$ cat src/rtl/pipe_pkg.sv
// Shared pipeline-register definitions: slot-state encoding plus per-boundary
// payload widths and bubble (no-side-effect) control encodings.
package pipe_pkg;

  typedef enum logic [1:0] {
    PIPE_EMPTY = 2'd0,
    PIPE_ONE   = 2'd1,
    PIPE_TWO   = 2'd2
  } pipe_state_e;

  localparam int unsigned XLEN    = 32;
  localparam int unsigned REG_AW  = 5;

  // IF/ID: PC, PC+4, instruction
  localparam int unsigned IFID_DATA_W  = 3 * XLEN;
  localparam int unsigned IFID_CTRL_W  = 1;
  localparam logic [IFID_CTRL_W-1:0] IFID_CTRL_RST = '0;

  // ID/EX: PC+4, imm, rs1/rs2 values, rd
  localparam int unsigned IDEX_DATA_W  = 4 * XLEN + REG_AW;
  localparam int unsigned IDEX_CTRL_W  = 12;
  localparam logic [IDEX_CTRL_W-1:0] IDEX_CTRL_RST = '0;

  // EX/MEM: PC+4, ALU result, store data, rd
  localparam int unsigned EXMEM_DATA_W = 3 * XLEN + REG_AW;
  localparam int unsigned EXMEM_CTRL_W = 8;
  localparam logic [EXMEM_CTRL_W-1:0] EXMEM_CTRL_RST = '0;

  // MEM/WB: PC+4, ALU result, load data, rd
  localparam int unsigned MEMWB_DATA_W = 3 * XLEN + REG_AW;
  localparam int unsigned MEMWB_CTRL_W = 3;
  localparam logic [MEMWB_CTRL_W-1:0] MEMWB_CTRL_RST = '0;

endpackage

$ cat src/rtl/pipe_skid_reg.sv
// Pipeline-stage register with valid/ready handshake, 2-entry skid buffer,
// registered in_ready and flush-to-bubble.
module pipe_skid_reg
  import pipe_pkg::*;
#(
  parameter int unsigned        DATA_W   = 128,
  parameter int unsigned        CTRL_W   = 8,
  parameter logic [CTRL_W-1:0]  CTRL_RST = '0
) (
  input  logic              clk,
  input  logic              rst,
  input  logic              flush,
  input  logic              in_valid,
  output logic              in_ready,
  input  logic [CTRL_W-1:0] in_ctrl,
  input  logic [DATA_W-1:0] in_data,
  output logic              out_valid,
  input  logic              out_ready,
  output logic [CTRL_W-1:0] out_ctrl,
  output logic [DATA_W-1:0] out_data,
  output logic [1:0]        occupancy
);

  pipe_state_e       r_state;
  pipe_state_e       w_state_nxt;
  logic              r_in_ready;
  logic [CTRL_W-1:0] r_main_ctrl;
  logic [DATA_W-1:0] r_main_data;
  logic [CTRL_W-1:0] r_skid_ctrl;
  logic [DATA_W-1:0] r_skid_data;

  logic w_push;
  logic w_pop;
  logic w_ld_main_in;
  logic w_ld_main_skid;
  logic w_ld_skid_in;
  logic w_clr_main;
  logic w_clr_skid;

  assign out_valid = (r_state != PIPE_EMPTY);
  assign in_ready  = r_in_ready;
  assign out_ctrl  = r_main_ctrl;
  assign out_data  = r_main_data;
  assign occupancy = r_state;

  assign w_push = in_valid & r_in_ready;
  assign w_pop  = out_valid & out_ready;

  always_comb begin
    w_state_nxt    = r_state;
    w_ld_main_in   = 1'b0;
    w_ld_main_skid = 1'b0;
    w_ld_skid_in   = 1'b0;
    w_clr_main     = 1'b0;
    w_clr_skid     = 1'b0;
    if (flush) begin
      w_state_nxt = PIPE_EMPTY;
      w_clr_main  = 1'b1;
      w_clr_skid  = 1'b1;
    end else begin
      case (r_state)
        PIPE_EMPTY: begin
          if (w_push) begin
            w_ld_main_in = 1'b1;
            w_state_nxt  = PIPE_ONE;
          end
        end
        PIPE_ONE: begin
          if (w_push && w_pop) begin
            w_ld_main_in = 1'b1;
          end else if (w_push) begin
            w_ld_skid_in = 1'b1;
            w_state_nxt  = PIPE_TWO;
          end else if (w_pop) begin
            w_clr_main   = 1'b1;
            w_state_nxt  = PIPE_EMPTY;
          end
        end
        PIPE_TWO: begin
          // in_ready is low here, so only the skid-to-main move can happen
          if (w_pop) begin
            w_ld_main_skid = 1'b1;
            w_clr_skid     = 1'b1;
            w_state_nxt    = PIPE_ONE;
          end
        end
        default: w_state_nxt = PIPE_EMPTY;
      endcase
    end
  end

  always_ff @(posedge clk or posedge rst) begin
    if (rst) begin
      r_state     <= PIPE_EMPTY;
      r_in_ready  <= 1'b0;
      r_main_ctrl <= CTRL_RST;
      r_main_data <= '0;
      r_skid_ctrl <= CTRL_RST;
      r_skid_data <= '0;
    end else begin
      r_state    <= w_state_nxt;
      r_in_ready <= (w_state_nxt != PIPE_TWO);

      if (w_clr_main)          r_main_ctrl <= CTRL_RST;
      else if (w_ld_main_in)   r_main_ctrl <= in_ctrl;
      else if (w_ld_main_skid) r_main_ctrl <= r_skid_ctrl;

      // data banks only move on a load; clears touch control alone
      if (w_ld_main_in)        r_main_data <= in_data;
      else if (w_ld_main_skid) r_main_data <= r_skid_data;

      if (w_clr_skid)          r_skid_ctrl <= CTRL_RST;
      else if (w_ld_skid_in)   r_skid_ctrl <= in_ctrl;

      if (w_ld_skid_in)        r_skid_data <= in_data;
    end
  end

endmodule

$ cat config.mk
export PLATFORM = ihp-sg13g2
export DESIGN_NAME = pipe_skid_reg
export DESIGN_NICKNAME = d
export VERILOG_FILES = /design/src/rtl/pipe_pkg.sv /design/src/rtl/pipe_skid_reg.sv
export SDC_FILE = /design/constraint.sdc
export NUM_CORES = 1
export LEC_CHECK = 0
export BUFFER_PORTS_ARGS = -buffer_cell sg13g2_buf_2
export CAP_MARGIN = 20
export CORE_ASPECT_RATIO = 0.5
export CORE_MARGIN = 35
export CORE_UTILIZATION = 45
export DETAILED_ROUTE_END_ITERATION = 10
export PLACE_DENSITY = 0.72
export SKIP_LAST_GASP = 1
export SYNTH_ARGS = -nofsm -noshare
export SYNTH_HDL_FRONTEND = slang
export SYNTH_SLANG_ARGS = --single-unit
export TNS_END_PERCENT = 5
$ cat constraint.sdc
create_clock -name clk -period 5.5 [get_ports clk]
set_input_delay 0.825 -clock clk [delete_from_list [all_inputs] [get_ports clk]]
set_output_delay 0.825 -clock clk [all_outputs]
set_load 0.02 [all_outputs]
-- Word-level counts from Yosys, hierarchy flattened
Cells that the tools add are included.
- output and inout bits: 140
- register bits: 275
- logic and storage cells: 46
- muxes and demuxes: 29
- reduce and logical (&&, ||, !) cells: 6
- equality and inequality tests: 3
- bitwise logic cells: 2
- operators by type and width (kind ; count):
    $mux 128 ; 2
    $mux 8 ; 5
    $mux 1 ; 14
    $mux 2 ; 6
    $pmux 2 s3 ; 1
    $reduce_bool 2->1 ; 3
    $reduce_bool 3->1 ; 1
    $and 1x1->1 ; 2
    $eq 2x1->1 const B ; 1
    $eq 2x2->1 const B ; 1
    $logic_not 2->1 ; 1
    $ne 2x2->1 const B ; 1
    $pmux 1 s2 ; 1
    $logic_and 1x1->1 ; 1

-- Longest topological paths before layout
Gate-level depths: netlist of the first run.
- word-level depth: 8
- mapped depth: 8
- mapped depth without buffers: 4

-- Least setup slack after synthesis of the first run
No wires, ideal clock.
- kind: input port to flip-flop
- start point: in out_ready
- end point: reg r_skid_ctrl[0]
- arrival: 1554 ps
- stages: 8
- data required time: 5371 ps
- setup time: 129 ps
- path slack: 3817 ps
- cells stage by stage: buf_4 > nand2b_2 > nor4_1 > buf_2 > buf_8 > buf_8 > nand2_1 > o21ai_1
- word-level cells in the longest chain between the ends: 6
- elaborated cells on any way between the ends: 10
- classes of those cells: 7 x mux; 1 x bitwise; 2 x reduce/logical
- RTL lines (item ; line ; source):
    from (decl) ; pipe_skid_reg.sv:18 ; input logic out_ready,
    $and 1x1->1 (*) ; pipe_skid_reg.sv:47 ; assign w_pop = out_valid & out_ready;
    $logic_and 1x1->1 ; pipe_skid_reg.sv:69 ; if (w_push && w_pop) begin
    $mux 1 ; pipe_skid_reg.sv:69 ;
    $mux 1 ; pipe_skid_reg.sv:61 ; case (r_state)
    $mux 1 ; pipe_skid_reg.sv:56 ; if (flush) begin
    $reduce_bool 2->1 (no source line) ; -- ;
    to (signal assigned) ; pipe_skid_reg.sv:113 ; else if (w_ld_skid_in) r_skid_ctrl <= in_ctrl;
    to (decl) ; pipe_skid_reg.sv:29 ; logic [CTRL_W-1:0] r_skid_ctrl;
Every way passes the cells marked *; elsewhere a longest branch is shown, timed or not.
A chain may end at the register's enable or synchronous reset.

-- Worst setup path in the final report of the first run
- start point: in in_valid
- end point: reg r_main_data[53] (netlist: out_data[53])
- word-level cells in the longest chain between the ends: 6
- elaborated cells on any way between the ends: 8
- classes of those cells: 5 x mux; 1 x bitwise; 2 x reduce/logical
- RTL lines (item ; line ; source):
    from (decl) ; pipe_skid_reg.sv:13 ; input logic in_valid,
    $and 1x1->1 (*) ; pipe_skid_reg.sv:46 ; assign w_push = in_valid & r_in_ready;
    $logic_and 1x1->1 ; pipe_skid_reg.sv:69 ;
    $mux 1 ; pipe_skid_reg.sv:69 ;
    $pmux 1 s2 (*) ; pipe_skid_reg.sv:61 ;
    $mux 1 (*) ; pipe_skid_reg.sv:56 ;
    $mux 128 or $reduce_bool 2->1 (tied branches) ; -- ;
    to (signal assigned) ; pipe_skid_reg.sv:109 ; if (w_ld_main_in) r_main_data <= in_data;
    to (signal assigned) ; pipe_skid_reg.sv:110 ; else if (w_ld_main_skid) r_main_data <= r_skid_data;
    to (decl) ; pipe_skid_reg.sv:28 ; logic [DATA_W-1:0] r_main_data;
Marked as above.

==> flow_summary.yaml, run 1 <==
place:
  globalplace.congestion: 0.479
  numPortBuffers: 280
  dpl.hpwl_mm: 40.5
  post-place-ws_ns: 2.77
logic_synthesis:
  syn_inst: 1210
  synth_top_cell_by_area: "dfrbpq_1"
  synth-seq-area-share_pct: 57.1
  synth-simple-area-share_pct: 5.07
  post_synth_mux_area_share_pct: 9.92
  synth_comb_area_leader: "buffers and inverters"
  synth_largest_type_area_fraction_pct: 57.1
  register_bit_count_reported_by_yosys: 275
  synth.cell_area_mm2: 0.0236
  synthDistinctLibCells: 27
  synth_fp_nets: 1351
  ys.warnings.count: 1
  syn_avg_cell_area_um2: 19.5
  post_synthesis_share_of_cell_area_spent_on_xor_and_xnor_gates_pct: 0.0615
  synth.top_cells.by_area: "dfrbpq_1, mux2_1, o21ai_1, inv_1, a22oi_1"
  compound_gate_fraction_of_synth_area_pct: 12.4
drt:
  vias_per_cell: 5.77
  route.metal3.wl_mm: 15.0
  route.antenna.remaining_nets: 0
  route.detailed.drc: 0
  detail_route.wirelength_mm: 49.6
  detailroute.via_count: 9272
  drt_iter0_markers: 426
  dr_wl_metal4_mm: 1.11
  wl_metal2_mm: 33.5
  drt-wirelength-per-cell_um: 30.8
  firstDrtPassIters: 5
global_routing:
  global_route_wire_length_before_repair_mm: 72.0
  grt-ovfl-total: 0
  first_global_vias: 9379
  gr-usage-all-layers_pct: 6.79
  number_of_antenna_violations_at_the_first_check_in_global_routing: 0
  grt_start_max_net_pins: 9
clock_network:
  cts_htree_levels: 3
  clk_latency_ns: 0.26
  ctsResizeCount: 0
  cts_max_path_buffers: 3
  path_clk_slew_ns: 0.02
  clock-sinks: 275
  postCtsSetupRepairBufs: 0
  clockRootBuffer: "buf_16"
  tritoncts: "built"
  post_cts_hold_buffer_count: 0
  tritoncts.num_buffers: 44
worst_setup_path:
  critical_path_cell_by_cell: "buf_2, nand3b_1, a21o_1, a21oi_2, buf_1, buf_1, buf_1, buf_1, mux2_1"
  cp.required_ns: 5.64
  worst_ep_arrival_time_ns: 2.62
  critical_path_buf_inv_count: 5
  cp_peak_stage_delay_ns: 0.27
  worst_setup_path_start_kind: "input pin"
  critPathCaptureType: "flop"
  cpMaxStageDelayCell: "buf_1"
  critPathTopFamily: "buffers and inverters"
  setup.worst_path.class: "in -> reg"
  worstPathMaxFanout: 8
  critPathMostFrequentCell: "buf_1"
sta:
  rsz0062_at_grt: "no"
  highest_achievable_clock_rate_ghz: 0.403
  hold_viol_final: 0
  worst_slew_pin_tran_ns: 0.582
  postLayoutSetupSlackWorst_ns: 3.02
  finalSetupTns_ns: 0
  maxSlewViolCount: 0
  fin_worst_hold_slack_ns: 0.281
  setup_violations: 0
  finalClockSkew_ns: 0.00459
  final.min_clock_period_ns: 2.48
  final.period_utilization_pct: 45.1
  worst_slew_margin_rel_pct: 76.8
  drv_fanout: 0
pwr:
  power_per_cell_area_mw_per_mm2: 259
  pwr-share-seq_pct: 53.9
  netSwitchingPower_uw: 1530
  sw_frac_of_total_pct: 21.6
  power.total_uw: 7080
  power.internal_uw: 5540
  clkPwrFrac_pct: 27.4
  power.leakage_uw: 1.70
  vdd_ir_drop_max_mv: 4.17
  combinationalPowerShare_pct: 18.7
final_layout:
  layout_common_cells: "buf_2, dfrbpq_1, inv_1"
  diode_insertion_count_for_antenna_repair: 0
  utilization_after_layout_pct: 53.2
  area_delta_synth_final_pct: 15.7
  num-nets-final: 1745
  drive_above_1_share_pct: 20.8
  layout.cells.most_common: "buf_2"
floorplanning:
  core-area_mm2: 0.0514
  initial_utilization_pct: 46.0
  placement_rows: 42
  die_w_um: 394
  num_tap_cells: 0
  die_area_mm2: 0.0914
  io_pins: 281
  fp.dieH_um: 232
job:
  drv_cap: 0
outcome:
  result_of_the_run: "finished, final reports clean"
min_path:
  min-delay-path-class: "reg -> reg"
-- through the flow --
| stage | area (um2) | instances |
|---|---|---|
| floorplan | 23600 | 1210 |
| global placement | 25000 | 1558 |
| detailed placement | 25000 | 1558 |
| CTS | 27300 | 1608 |
| global route | 27300 | 1608 |
| finish | 27300 | 1608 |
-- kinds of logic (layout without fill, tap and decap cells) --
family,Yosys count,in the layout
xor+xnor,1,1
mux,129,129
compound gates,295,295
flops,275,275
buf+inv,350,748
simple gates,160,160
-- final timing paths --
| path | from | end | slack [ns] | cells after the start |
|---|---|---|---|---|
| min in group asynchronous | rst | out_data[41]$_DFFE_PP0P_ | 0.83 | 2 |
| worst max-delay path | in_valid | out_data[53]$_DFFE_PP0P_ | 3.02 | 9 |
| worst max register to register | occupancy[1]$_DFF_PP0_ | out_data[53]$_DFFE_PP0P_ | 3.40 | 8 |
| max in group asynchronous | rst | r_skid_ctrl[6]$_DFFE_PP0P_ | 3.51 | 7 |
| worst min register to register | out_ctrl[3]$_DFFE_PP0P_ | out_ctrl[3]$_DFFE_PP0P_ | 0.28 | 2 |
| worst min-delay path | out_ctrl[3]$_DFFE_PP0P_ | out_ctrl[3]$_DFFE_PP0P_ | 0.28 | 2 |
-- per-layer routing --
layer	track usage (%)	part of all wire [%]	up-vias
Metal3	7.65	30	143
Metal2	20.8	68	4185
Metal1	-	-	4944
Metal4	0.0773	2.2	0
Metal5	0	0	-
-- cell type report --
cell class                      instances  area, um2
Timing Repair Buffer                  430       3630
Sequential cell                       275      13500
Clock buffer                           50       2270
Multi-Input combinational cell        585       6480
Inverter                              268       1460
Fill cell                            2763      24100
-- registers in the layout, indices dropped and copies added (netlist names) --
name	cells
in_ready	1
occupancy	2
r_skid_ctrl	8
out_ctrl	8
out_data	128
r_skid_data	128
-- synthesized netlist by cell type, drive strengths merged --
master    n
dfrbpq  275
buf      82
and2      1
nor4      1
o21ai   162
a22oi   128
nor2      3
or2       1
a21o      2
a21oi     2
nor2b     3
nand2b    2
xor2      1
a221oi    1
nor3      1
inv     268
nand3b    1
mux2    129
nand3     1
nand2   146
-- power groups by stage --
stage / Clock [uW] / Sequential (uW) / Combinational (uW)
4_1_cts: 1960 / 3820 / 1360
6_report: 1940 / 3820 / 1320
2_1_floorplan: 0 / 4040 / 644
5_1_grt: 2030 / 3870 / 1450
3_5_place_dp: 0 / 3840 / 1350
3_3_place_gp: 0 / 3830 / 1330
-- worst min-delay path, cell delays in order, from the launching register on --
cell and delay (ns):
dfrbpq_1 0.17, nand2_1 0.04, o21ai_1 0.04
Note: power is estimated with default switching activity, not from simulation.
==> run 2, diff against run 1 <==
Clock period 5.5 ns to 2.1 ns, I/O delays scaled along.
==> flow_summary.yaml, run 2 (synthesized netlist as in run 1, its figures left out) <==
outcome:
  result_of_the_run: "finished, final reports clean"
clock_network:
  tritoncts.num_buffers: 44
  clockRootBuffer: "buf_16"
  path_clk_slew_ns: 0.02
  cts_max_path_buffers: 3
  cts_htree_levels: 3
  post_cts_hold_buffer_count: 0
  tritoncts: "built"
  ctsResizeCount: 0
  postCtsSetupRepairBufs: 0
  clk_latency_ns: 0.26
  clock-sinks: 275
min_path:
  min-delay-path-class: "in -> reg"
sta:
  drv_fanout: 0
  maxSlewViolCount: 0
  fin_worst_hold_slack_ns: 0.220
  final.period_utilization_pct: 79.1
  hold_viol_final: 0
  worst_slew_margin_rel_pct: 78.0
  final.min_clock_period_ns: 1.66
  highest_achievable_clock_rate_ghz: 0.602
  finalSetupTns_ns: 0
  rsz0062_at_grt: "no"
  worst_slew_pin_tran_ns: 0.552
  finalClockSkew_ns: 0.00437
  setup_violations: 0
global_routing:
  grt_busiest_layer: "Metal2"
  global_route.usage.metal4_pct: 0.296
  gr-usage-all-layers_pct: 6.95
  first_global_vias: 9573
  global_route_wire_length_before_repair_mm: 73.4
  grt-ovfl-total: 0
  grt_start_max_net_pins: 9
  grtUsagemetal3_pct: 7.76
  number_of_antenna_violations_at_the_first_check_in_global_routing: 0
  gr-usage-metal2_pct: 21.1
pwr:
  power_per_cell_area_mw_per_mm2: 674
  vdd_ir_drop_max_mv: 9.85
  power.leakage_uw: 1.67
floorplanning:
  initial_utilization_pct: 46.0
  placement_rows: 42
  core-area_mm2: 0.0514
  die_area_mm2: 0.0914
  io_pins: 281
  fp.dieH_um: 232
  die_w_um: 394
  num_tap_cells: 0
final_layout:
  drive_above_1_share_pct: 22.0
  stdcell_area_mm2: 0.0276
  num-nets-final: 1770
  nFillCells: 2806
  diode_insertion_count_for_antenna_repair: 0
  area_delta_synth_final_pct: 16.9
  layout_common_cells: "buf_2, dfrbpq_1, inv_1"
  utilization_after_layout_pct: 53.7
  layout.cells.most_common: "buf_2"
place:
  globalplace.congestion: 0.476
  numPortBuffers: 280
  place_area_mm2: 0.0253
  dpl.hpwl_mm: 41.3
job:
  drv_cap: 0
worst_setup_path:
  worstPathMaxFanout: 8
  setup.worst_path.class: "reg -> reg"
  critPathCaptureType: "flop"
  cp.required_ns: 2.24
  worst_ep_arrival_time_ns: 1.80
  worst_setup_path_start_kind: "flop"
drt:
  detail_route.wirelength_mm: 50.7
  route.antenna.remaining_nets: 0
  firstDrtPassIters: 5
  detailroute.via_count: 9535
  drt_iter0_markers: 565
  drt-wirelength-per-cell_um: 31.1
  vias_per_cell: 5.84
  route.detailed.drc: 0
-- run 2: path summary, 6_finish.rpt --
kind,start,to,slack (ns),depth (start not counted)
min reg2reg,out_ctrl[0]$_DFFE_PP0P_,out_ctrl[0]$_DFFE_PP0P_,0.28,2
max,occupancy[1]$_DFF_PP0_,out_data[22]$_DFFE_PP0P_,0.44,7
max in group asynchronous,rst,out_data[88]$_DFFE_PP0P_,1.04,5
max reg2reg,occupancy[1]$_DFF_PP0_,out_data[22]$_DFFE_PP0P_,0.44,7
min in group asynchronous,rst,r_skid_data[102]$_DFFE_PP0P_,0.42,3
min,in_data[17],r_skid_data[17]$_DFFE_PP0P_,0.22,3
-- run 2: layout make-up --
cell class / instances / area (um2) / area share (%)
timing repair buffer: 455 / 3920 / 14.2
sequential: 275 / 13500 / 48.8
multi-input combinational: 585 / 6480 / 23.5
clock buffer: 50 / 2270 / 8.22
inverter: 268 / 1460 / 5.31
-- run 2: worst max-delay path, stage by stage (launching register included) --
cell,delay [ns]
dfrbpq_1,0.17
buf_1,0.13
nor2_1,0.08
nand3_1,0.45
buf_1,0.25
buf_1,0.18
a22oi_1,0.15
mux2_1,0.14
-- run 2: where the power goes --
group / total, uW / switching [uW] / internal [uW]
clock network: 5070 / 1610 / 3460
registers: 10000 / 493 / 9510
logic: 3520 / 1950 / 1570
total: 18600 / 4060 / 14500
-- run 2: routing by layer --
metal   share of wire (%)  wire length (um)
Metal5              0.024                12
Metal3                 30             15300
Metal4                3.8              1920
Metal2                 66             33500
-- run 2: through the flow --
stage	std cells	setup slack (ns)	power [uW]
4_1_cts	1633	0.450	18700
2_1_floorplan	1210	0.373	12200
6_report	1633	0.439	18600
3_3_place_gp	1583	0.397	13600
5_1_grt	1633	0.354	19300
3_5_place_dp	1583	0.350	13600
==> run 3, diff against run 2 <==
Settings changed: PLACE_DENSITY 0.72 to 0.7.
Clock period 2.1 ns to 1.68 ns, I/O delays scaled along.
==> flow_summary.yaml, run 3 (synthesized netlist as in run 1, its figures left out) <==
outcome:
  result_of_the_run: "finished, final reports clean"
drt:
  vias_per_cell: 5.98
  wl_metal2_mm: 34.7
  route.metal3.wl_mm: 15.8
  route.detailed.drc: 0
  drt_iter0_markers: 620
  detailroute.via_count: 9872
  drt-wirelength-per-cell_um: 31.9
  dr_wl_metal4_mm: 2.07
  route.antenna.remaining_nets: 0
  detail_route.wirelength_mm: 52.6
  highest-signal-layer: "Metal5"
  firstDrtPassIters: 5
pwr:
  power_per_cell_area_mw_per_mm2: 838
  pwr-share-seq_pct: 53.7
  vdd_ir_drop_max_mv: 14.4
  sw_frac_of_total_pct: 22.0
  power.internal_uw: 18200
  power.leakage_uw: 1.68
  clkPwrFrac_pct: 27.2
  power.total_uw: 23300
  combinationalPowerShare_pct: 19.1
  netSwitchingPower_uw: 5130
sta:
  finalSetupTns_ns: 0
  setup_violations: 0
  drv_fanout: 0
  worst_slew_margin_rel_pct: 81.3
  final.period_utilization_pct: 86.2
  maxSlewViolCount: 0
  finalClockSkew_ns: 0.00578
  hold_viol_final: 0
  worst_slew_pin_tran_ns: 0.470
  highest_achievable_clock_rate_ghz: 0.691
  final.min_clock_period_ns: 1.45
  rsz0062_at_grt: "no"
final_layout:
  stdcell_area_mm2: 0.0279
  nFillCells: 2721
  layout.cells.most_common: "buf_2"
  diode_insertion_count_for_antenna_repair: 0
  layout_common_cells: "buf_2, dfrbpq_1, inv_1"
  area_delta_synth_final_pct: 18.0
  instances_no_fill: 1651
  num-nets-final: 1788
  drive_above_1_share_pct: 22.8
  utilization_after_layout_pct: 54.2
worst_setup_path:
  critPathMostFrequentCell: "buf_1"
  worstRegToRegCells: 8
  critPathCaptureType: "flop"
  critical_path_cell_by_cell: "buf_1, nor2_1, nand3_1, buf_4, buf_1, buf_1, a22oi_1, mux2_1"
  worstReg2RegStart: "occupancy[1]$_DFF_PP0_"
  setup.worst_path.class: "reg -> reg"
  crit_path_start: "occupancy[1]$_DFF_PP0_"
  setup.reg_to_reg.worst_slack_ns: 0.23
  worstPathMaxFanout: 8
  cp.required_ns: 1.82
  cpMaxStageDelayCell: "dfrbpq_1"
  worst_ep_arrival_time_ns: 1.59
  worst_setup_path_start_kind: "flop"
  cp_peak_stage_delay_ns: 0.22
  r2r_end: "out_data[10]$_DFFE_PP0P_"
clock_network:
  cts_htree_levels: 3
  ctsResizeCount: 0
  post_cts_hold_buffer_count: 0
  clk_latency_ns: 0.26
  clockRootBuffer: "buf_16"
  cts_max_path_buffers: 3
  tritoncts: "built"
  tritoncts.num_buffers: 44
  postCtsSetupRepairBufs: 0
  clock-sinks: 275
  path_clk_slew_ns: 0.02
global_routing:
  first_global_vias: 9916
  global_route_wire_length_before_repair_mm: 76.6
  gr-usage-all-layers_pct: 7.24
  grt_start_max_net_pins: 9
  grt-ovfl-total: 0
  number_of_antenna_violations_at_the_first_check_in_global_routing: 0
floorplanning:
  die_w_um: 394
  io_pins: 281
  initial_utilization_pct: 46.0
  core-area_mm2: 0.0514
  die_area_mm2: 0.0914
  num_tap_cells: 0
  placement_rows: 42
  fp.dieH_um: 232
job:
  drv_cap: 0
min_path:
  min-delay-path-class: "in -> reg"
  startpoint_of_the_most_critical_hold_path: "in_data[29]"
  timing.hold.worst_endpoint: "r_skid_data[29]$_DFFE_PP0P_"
  holdPathStages: 3
place:
  place_area_mm2: 0.0256
  dp.cells: 1601
  globalplace.congestion: 0.490
  dpl.hpwl_mm: 43.0
  numPortBuffers: 280
==> run 3: how the worst max path moves through the flow <==
stage | to | slack (ns) | depth (start not counted)
floorplan | in_ready$_DFF_PP0_ | 0.02 | 1
global placement | out_data[5]$_DFFE_PP0P_ | 0.22 | 8
detailed placement | out_data[10]$_DFFE_PP0P_ | 0.16 | 8
CTS | out_data[10]$_DFFE_PP0P_ | 0.23 | 8
global route | out_data[10]$_DFFE_PP0P_ | 0.12 | 8
finish | out_data[10]$_DFFE_PP0P_ | 0.23 | 8
==> run 3: worst max-delay path: cells and delay by family, from the launching register on <==
family | cells | cell delay (ns)
DFF | 1 | 0.22
AOI/OAI and AO/OA | 1 | 0.15
buffers and inverters | 4 | 0.62
muxes | 1 | 0.13
and+or+nand+nor | 2 | 0.21
==> run 3: power groups by stage <==
stage / logic [uW] / registers, uW / clock network [uW]
2_1_floorplan: 2110 / 13200 / 0
3_3_place_gp: 4450 / 12500 / 0
3_5_place_dp: 4540 / 12600 / 0
4_1_cts: 4580 / 12600 / 6400
5_1_grt: 4890 / 12700 / 6640
6_report: 4470 / 12500 / 6340
==> run 3: final cells by class <==
class,instances,area [um2],share of cell area [%]
Sequential cell,275,13500,48.4
Multi-Input combinational cell,585,6480,23.3
Timing Repair Buffer,473,4170,15.0
Clock buffer,50,2270,8.14
Inverter,268,1460,5.26
==> run 3: metrics by stage <==
step / hold slack [ns] / setup slack [ns]
floorplan: 0.280 / 0.0161
global placement: 0.274 / 0.221
detailed placement: 0.279 / 0.157
CTS: 0.108 / 0.233
global route: 0.117 / 0.119
finish: 0.156 / 0.232
==> run 3: layer usage <==
layer	GRT usage [%]	vias to the layer above
Metal1	-	5040
Metal2	22.1	4519
Metal3	8.12	311
Metal4	0.155	2
Metal5	0	-
